==> src/rtl/button_debounce.sv <==
// Push-button conditioner: 2-FF synchroniser, debounce FSM, clean level plus press/release strobes.
// Optional long-press strobe is built only when BUTTON_LONG_PRESS_EN is defined.
//
//   state | meaning
//   REL   | released, idle
//   PCHK  | pin reads pressed, counting stable cycles before accepting
//   PRS   | pressed, idle
//   RCHK  | pin reads released, counting stable cycles before accepting
module button_debounce #(
  parameter int DEBOUNCE_CYCLES   = 1000000,
  parameter int LONG_PRESS_CYCLES = 100000000,
  parameter bit ACTIVE_LOW        = 1'b1
) (
  input  logic CLK,
  input  logic RST,
  input  logic BTN,
  output logic PRESSED,
  output logic PRESS_PULSE,
  output logic RELEASE_PULSE,
  output logic LONG_PULSE
);

  localparam int MAX_CYC = (DEBOUNCE_CYCLES > LONG_PRESS_CYCLES) ? DEBOUNCE_CYCLES : LONG_PRESS_CYCLES;
  localparam int CW      = $clog2(MAX_CYC) + 1;
  localparam logic [CW-1:0] DEB_LAST = CW'(DEBOUNCE_CYCLES - 1);

  typedef enum logic [1:0] {REL, PCHK, PRS, RCHK} state_t;

  state_t        state;
  logic [1:0]    sync;
  logic [CW-1:0] cnt;
  logic          btn_norm;
  logic          act;

  // Inverting before the first flop keeps the synchroniser reset value equal to "released".
  assign btn_norm = BTN ^ ACTIVE_LOW;
  assign act      = sync[1];

  always_ff @(posedge CLK) begin
    if (RST) begin
      sync          <= 2'b00;
      state         <= REL;
      cnt           <= '0;
      PRESSED       <= 1'b0;
      PRESS_PULSE   <= 1'b0;
      RELEASE_PULSE <= 1'b0;
    end else begin
      sync          <= {sync[0], btn_norm};
      PRESS_PULSE   <= 1'b0;
      RELEASE_PULSE <= 1'b0;
      case (state)
        REL: begin
          if (act) begin
            state <= PCHK;
            cnt   <= '0;
          end
        end
        PCHK: begin
          if (!act) begin
            state <= REL;
          end else if (cnt == DEB_LAST) begin
            state       <= PRS;
            PRESSED     <= 1'b1;
            PRESS_PULSE <= 1'b1;
          end else begin
            cnt <= cnt + 1'b1;
          end
        end
        PRS: begin
          if (!act) begin
            state <= RCHK;
            cnt   <= '0;
          end
        end
        RCHK: begin
          if (act) begin
            state <= PRS;
          end else if (cnt == DEB_LAST) begin
            state         <= REL;
            PRESSED       <= 1'b0;
            RELEASE_PULSE <= 1'b1;
          end else begin
            cnt <= cnt + 1'b1;
          end
        end
        default: state <= REL;
      endcase
    end
  end

`ifdef BUTTON_LONG_PRESS_EN
  localparam logic [CW-1:0] LONG_LAST = CW'(LONG_PRESS_CYCLES - 1);

  logic [CW-1:0] lcnt;
  logic          long_done;
  logic          press_entry;

  assign press_entry = (state == PCHK) && act && (cnt == DEB_LAST);

  // long_done limits the strobe to one per accepted press once lcnt has saturated.
  always_ff @(posedge CLK) begin
    if (RST) begin
      lcnt       <= '0;
      long_done  <= 1'b1;
      LONG_PULSE <= 1'b0;
    end else begin
      LONG_PULSE <= 1'b0;
      if (press_entry) begin
        lcnt      <= '0;
        long_done <= 1'b0;
      end else if (state == PRS || state == RCHK) begin
        if (lcnt != LONG_LAST) begin
          lcnt <= lcnt + 1'b1;
        end else if (!long_done) begin
          LONG_PULSE <= 1'b1;
          long_done  <= 1'b1;
        end
      end
    end
  end
`else
  assign LONG_PULSE = 1'b0;
`endif

endmodule

==> config.mk <==
export PLATFORM = asap7
export DESIGN_NAME = button_debounce
export DESIGN_NICKNAME = d
export VERILOG_FILES = /design/src/rtl/button_debounce.sv
export SDC_FILE = /design/constraint.sdc
export NUM_CORES = 1
export LEC_CHECK = 0
export ABC_AREA = 1
export BUFFER_PORTS_ARGS = -buffer_cell BUFx2_ASAP7_75t_R
export CORE_ASPECT_RATIO = 1.25
export CORE_MARGIN = 0.5
export CORE_UTILIZATION = 35
export CORNER = TC
export CTS_CLUSTER_DIAMETER = 40
export CTS_CLUSTER_SIZE = 14
export DETAILED_ROUTE_END_ITERATION = 8
export SYNTH_ARGS = -nofsm -noshare
export SYNTH_HDL_FRONTEND = slang
export SYNTH_SLANG_ARGS = --single-unit
export TNS_END_PERCENT = 1
==> constraint.sdc <==
# times in ps, capacitances in fF
create_clock -name CLK -period 350 [get_ports CLK]
set_clock_uncertainty 15 [all_clocks]
set_input_delay 35 -clock CLK [delete_from_list [all_inputs] [get_ports CLK]]
set_output_delay 35 -clock CLK [all_outputs]
set_load 10 [all_outputs]
==> results.tsv, run 1 <==
stage	metric	value	unit
detailed_routing	first_pass_iters	2	
detailed_routing	drt_iter0_drc	14	
sta	slew_violations	0	
synthesis	synth_common_cells	NAND2x1 (67), NOR2x1 (67), AOI21x1 (46), INVx1 (46), DFFHQNx1 (35)	
sta	clock.fmax	3291	MHz
clock_tree	h-tree-depth	2	
detailed_routing	vias	2706	
detailed_routing	drc_errors	0	
place	placed_cell_area	44.59	sq um
critical_path	crit_arrival	333	ps
synthesis	yosysWarningCount	1	
sta	hold_viol	0	
synthesis	ys_ff_latch	35	
place	portBuffers	5	
critical_path	cp.required	379	ps
place	preCtsSetupSlack	44.88	ps
outcome	status	finished, final reports clean	
critical_path	cpPeakStageDelay	68	ps
critical_path	critPathMostFrequentCell	NAND2x1	
synthesis	ys_top_cells_by_area	DFFHQNx1 (24%), NAND2x1 (14%), NOR2x1 (14%)	
worst_hold_path	min_from	RST	
synthesis	synth_cell_types	25	
cells_and_area	nNetsFinal	381	
clock_tree	cts_sinks	35	
cells_and_area	layout-drive-gt1-share	21.37	%
floorplan	die_area	147.3	sq um
synthesis	synth_top_area_cell	DFFHQNx1	
critical_path	regToRegSetupSlack	46	ps
synthesis	synthesis.area	43.38	sq um
clock_tree	clkTransAtPathRegs	23	ps
clock_tree	cts_resized	0	
sta	setup_viol	0	
critical_path	crit_slowest_cell	DFFHQNx1	
floorplan	die-height	13.45	um
critical_path	r2r_start	cnt[0]	
synthesis	ys_async_sr_fraction	0	%
sta	timing.slew.headroom	72.97	%
power	ir_drop	2.064	mV
worst_hold_path	whs_path_depth	3	
detailed_routing	routed_wl	740	um
power	p_per_area	5311	nW/um^2
synthesis	synthCells	376	
sta	setup_ws	46.16	ps
cells_and_area	n_antenna_cell	0	
detailed_routing	ant_nets	0	
floorplan	ios	7	
clock_tree	cts-root-buf	BUFx4	
synthesis	syn_area_per_cell	0.1154	sq um
synthesis	synth_top_area_share	23.53	%
clock_tree	cts-buffers-inserted	5	
cells_and_area	stdcell_area	46.10	sq um
global_routing	grtUsageTotal	6.631	%
critical_path	crit_path_cell_trace	NOR2x2 > NAND2x1 > NOR2x1 > NAND2x2 > INVx2 > NAND2x1 > OAI21x1 > AOI21x1	
place	gp_congestion	0.5817	
cells_and_area	area_growth	6.285	%
clock_tree	cts_tree	done	
sta	period_needed	303.8	ps
global_routing	grt_pass1_vias	2644	
critical_path	worstPathMaxFanout	5	
critical_path	worstSetupPathType	reg -> reg	
critical_path	worst_setup_path_start_kind	register	
clock_tree	worst_skew_pair.late_latency	56	ps
synthesis	synth_nets	379	
detailed_routing	vias_per_cell	5.770	
floorplan	core	120.1	sq um
sta	fin_crit_sh	86.81	%
floorplan	dieWidth	10.96	um
synthesis	seq_area_frac_synth	23.53	%
global_routing	grt_pass1_wl	1.239	mm
sta	finalSetupTns	0	ps
floorplan	initial_core_util	36.13	%
sta	hold_slack	8.500	ps
critical_path	r2r-end	cnt[18]	
worst_hold_path	holdPathEnd	cnt[1]	
critical_path	reg2regPathDepth	8	
clock_tree	cts_hold_buffers	4	
clock_tree	clock_path_buffers	2	
critical_path	end_kind	register	
place	place.detailed.hpwl	578.8	um
sta	rsz0062_at_grt	no	
sta	worst_slew_pin_slew	86.49	ps
detailed_routing	post_drt_wl_per_cell	1.578	um
power	power_leakage	37.64	nW
global_routing	grt_max_degree	19	
global_routing	grt_overflow	0	
job	drv_cap	0	
worst_hold_path	hold_path_class	in -> reg	
floorplan	num_rows	45	
synthesis	synth_flop_cell	DFFHQNx1	
clock_tree	post-cts-setup-buffers	0	
cells_and_area	postLayoutCoreUtil	38.40	%
[registers in the layout (all words and copies together), names as in the netlist]
name / count
cnt: 28
RELEASE_PULSE: 1
PRESSED: 1
state: 2
PRESS_PULSE: 1
sync: 2
[cell usage in the layout, fill, tap and decap left out]
master / n
BUFx2: 10
BUFx24: 1
XOR2x2: 7
NOR2x2: 7
NAND2x2: 20
AOI21x1: 46
NOR2x1: 67
AND4x1: 2
OAI21x1: 17
TIELOx1: 1
NOR3x1: 8
INVx1: 46
AND3x1: 5
NAND3x1: 3
BUFx10: 1
DFFHQNx1: 35
BUFx4: 5
XNOR2x2: 1
BUFx3: 7
INVx2: 2
OA21x2: 5
NAND2x1: 67
AND2x2: 14
INVx4: 1
AO21x1: 1
[per-layer routing]
metal | global-route usage [%] | wire length (um) | up-vias
M1 | - | - | 1148
M2 | 14.31 | 302 | 1490
M3 | 14.77 | 403 | 59
M4 | 0.9212 | 21 | 9
M5 | 1.721 | 12 | 0
M6 | 0 | 0 | 0
M7 | 0 | 0 | -
[stage by stage]
step,power [mW],cells
6_report,0.2449,469
2_1_floorplan,0.1384,376
3_5_place_dp,0.1382,457
5_1_grt,0.2513,469
3_3_place_gp,0.1381,457
4_1_cts,0.2470,469
[how the worst max path moves through the flow]
stage / from / end / slack, ps / depth (start not counted)
after floorplan: cnt[16] / cnt[5] / 72 / 9
final: cnt[0] / cnt[18] / 46 / 8
after global placement: cnt[8] / cnt[18] / 45 / 8
after global routing: cnt[0] / cnt[23] / 32 / 8
after detailed placement: cnt[8] / cnt[14] / 45 / 8
after CTS: cnt[8] / cnt[11] / 47 / 8
[worst max-delay path: cells and delay by family (launching register included)]
kind,cells,cell delay [ps]
flops,1,68
buf+inv,1,22
compound gates,2,27
simple gates,5,155
[cell families after synthesis]
kind of cell	after synthesis	share of synthesized area, %
xor gates and xnor gates	8	2.958
buffers and inverters	70	10.62
and+or+nand+nor	193	44.47
DFF	35	23.53
other	1	0.1008
AOI/OAI and AO/OA	69	18.32
[power by group]
| group | internal [mW] | switching [mW] | total (mW) |
|---|---|---|---|
| Clock | 0.0689 | 0.0423 | 0.111 |
| Combinational | 0.00399 | 0.0113 | 0.0154 |
| Sequential | 0.118 | 0.000407 | 0.118 |
[layout make-up]
| class | instances | area (sq um) |
|---|---|---|
| multi-input cells | 270 | 28.52 |
| clock buffers | 8 | 1.225 |
| repair buffers | 16 | 1.268 |
| inverters | 49 | 2.216 |
| fillers | 614 | 73.96 |
| well taps | 90 | 2.624 |
| flip-flops and latches | 35 | 10.21 |
| tie cells | 1 | 0.04374 |
(Power assumes the default switching activity.)
==> run 2: changes to the inputs <==
BUFFER_PORTS_ARGS = -buffer_cell BUFx4_ASAP7_75t_R   (was -buffer_cell BUFx2_ASAP7_75t_R)
==> run 2 against run 1 <==
Net effect: count of clock-buffer cells in the layout is 2 lower; die area stayed put; combinational power is 3% lower; hold slack worse by 7.7 ps; cell count stayed put.
==> results.tsv, run 2 (synthesis gave the netlist of run 1 again) <==
stage	metric	value	unit	change
sta	period_needed	309.2	ps	+5.322 ps
clock_tree	clock_path_buffers	2		unchanged
floorplan	core	120.1	sq um	unchanged
detailed_routing	post_drt_wl_per_cell	1.629	um	+3.2%
cells_and_area	largest_registers	cnt x28, state x2, sync x2		
sta	hold_viol	0		unchanged
sta	setup_viol	0		unchanged
cells_and_area	n_antenna_cell	0		unchanged
sta	finalSetupTns	0	ps	unchanged
critical_path	r2r-end	cnt[25]		
critical_path	worstPathMaxFanout	15		+10
power	p_per_area	5223	nW/um^2	-1.7%
global_routing	grt_max_degree	25		+6
global_routing	grt_pass1_vias	2664		+0.76%
floorplan	die_area	147.3	sq um	unchanged
detailed_routing	drc_errors	0		unchanged
outcome	status	finished, final reports clean		
clock_tree	clkTransAtPathRegs	29	ps	+7 ps
worst_hold_path	hold_path_class	in -> reg		
floorplan	die-height	13.45	um	unchanged
critical_path	regToRegSetupSlack	41	ps	-5 ps
detailed_routing	first_pass_iters	2		unchanged
detailed_routing	vias_per_cell	5.791		+0.37%
global_routing	grtUsageTotal	6.783	%	+0.15 points
global_routing	grt_pass1_wl	1.270	mm	+2.5%
cells_and_area	final_cell_mix	NOR2x1 (67), NAND2x1 (67), INVx1 (46), AOI21x1 (46), DFFHQNx1 (35)		
worst_hold_path	holdPathEnd	cnt[1]		
critical_path	cp.required	386	ps	+7 ps
floorplan	dieWidth	10.96	um	unchanged
critical_path	r2r_start	cnt[0]		
worst_hold_path	min_from	RST		
job	drv_cap	0		unchanged
place	portBuffers	5		unchanged
sta	timing.slew.headroom	69.31	%	-3.7 points
cells_and_area	nNetsFinal	381		unchanged
sta	slew_violations	0		unchanged
critical_path	reg2regPathDepth	8		unchanged
clock_tree	cts_tree	done		
cells_and_area	top_register	cnt		
critical_path	end_kind	register		
cells_and_area	largest_register_ff_count	28		unchanged
place	placed_cell_area	44.91	sq um	+0.72%
clock_tree	cts-buffers-inserted	5		unchanged
sta	rsz0062_at_grt	no		
sta	worst_slew_pin_slew	98.22	ps	+11.73 ps
cells_and_area	area_growth	6.520	%	
floorplan	num_rows	45		unchanged
clock_tree	h-tree-depth	2		unchanged
clock_tree	cts_hold_buffers	2		-2
place	gp_congestion	0.5484		-5.7%
sta	clock.fmax	3235	MHz	-1.7%
power	power_leakage	38.28	nW	+1.7%
clock_tree	cts_sinks	35		unchanged
clock_tree	cts_resized	0		unchanged
clock_tree	cts-root-buf	BUFx4		
critical_path	worstSetupPathType	reg -> reg		
sta	fin_crit_sh	88.33	%	+1.5 points
clock_tree	post-cts-setup-buffers	0		unchanged
power	ir_drop	1.985	mV	-3.8%
worst_hold_path	whs_path_depth	2		-1
floorplan	initial_core_util	36.13	%	unchanged
detailed_routing	drt_iter0_drc	13		-1
floorplan	ios	7		unchanged
detailed_routing	vias	2716		+0.37%
critical_path	crit_arrival	346	ps	+13 ps
cells_and_area	stdcell_area	46.20	sq um	+0.22%
global_routing	grt_overflow	0		unchanged
cells_and_area	layout-drive-gt1-share	21.37	%	unchanged
detailed_routing	routed_wl	764	um	+3.2%
clock_tree	worst_skew_pair.late_latency	59	ps	+3 ps
place	place.detailed.hpwl	589.3	um	+1.8%
critical_path	worst_setup_path_start_kind	register		
detailed_routing	ant_nets	0		unchanged
run 2: cell count changes in the layout (fill, tap and decap cells not counted):
| cell | delta |
|---|---|
| BUFx10 | -1 |
| INVx5 | +2 |
| BUFx4 | +5 |
| BUFx3 | +2 |
| BUFx2 | -8 |
run 2: where the power goes:
group / leakage (nW) / switching [mW] / total (mW) / internal [mW]
combinational: 29.0 / 0.0112 / 0.0150 / 0.00373
sequential: 7.67 / 0.000436 / 0.118 / 0.118
clock: 1.57 / 0.0502 / 0.108 / 0.0579
run 2: layer usage:
layer / vias to the layer above / track usage [%] / routed length [um]
M1: 1148 / - / -
M7: - / 0 / 0
M5: 0 / 1.551 / 12
M3: 61 / 15.23 / 422
M4: 9 / 0.9753 / 22
M6: 0 / 0 / 0
M2: 1498 / 14.63 / 306
run 2: final cells by class:
cell class	count	area (sq um)
tie cells	1	0.04374
well taps	90	2.624
fillers	609	73.86
repair buffers	16	1.443
clock buffers	6	0.9477
clock inverters	2	0.2041
flip-flops and latches	35	10.21
multi-input cells	270	28.52
inverters	49	2.216
run 2: worst max path at each step:
stage / startpoint / endpoint / slack, ps / cells after the start
6_report: cnt[0] / cnt[25] / 41 / 8
5_1_grt: cnt[8] / cnt[25] / 29 / 8
4_1_cts: cnt[8] / cnt[26] / 40 / 8
3_5_place_dp: cnt[8] / cnt[26] / 42 / 8
3_3_place_gp: cnt[8] / cnt[26] / 45 / 8
2_1_floorplan: cnt[16] / cnt[5] / 72 / 9
run 2: critical path, stage by stage, from the launching register on:
cell	delay [ps]
DFFHQNx1	71
NOR2x2	27
NAND2x2	34
NOR2x2	18
NAND2x2	17
OAI21x1	20
BUFx3	55
OAI21x1	28
AOI21x1	13
run 2: metrics by stage:
step	util (%)	std cells	power (mW)	hold slack, ps	setup slack (ps)
after detailed placement	37.40	459	0.1382	35.91	42.36
after CTS	38.48	469	0.2425	3.666	40.05
after global routing	38.48	469	0.2471	1.273	28.80
after global placement	37.40	459	0.1381	35.62	44.53
final	38.48	469	0.2413	0.8464	40.84
after floorplan	-	376	0.1384	15.50	71.82
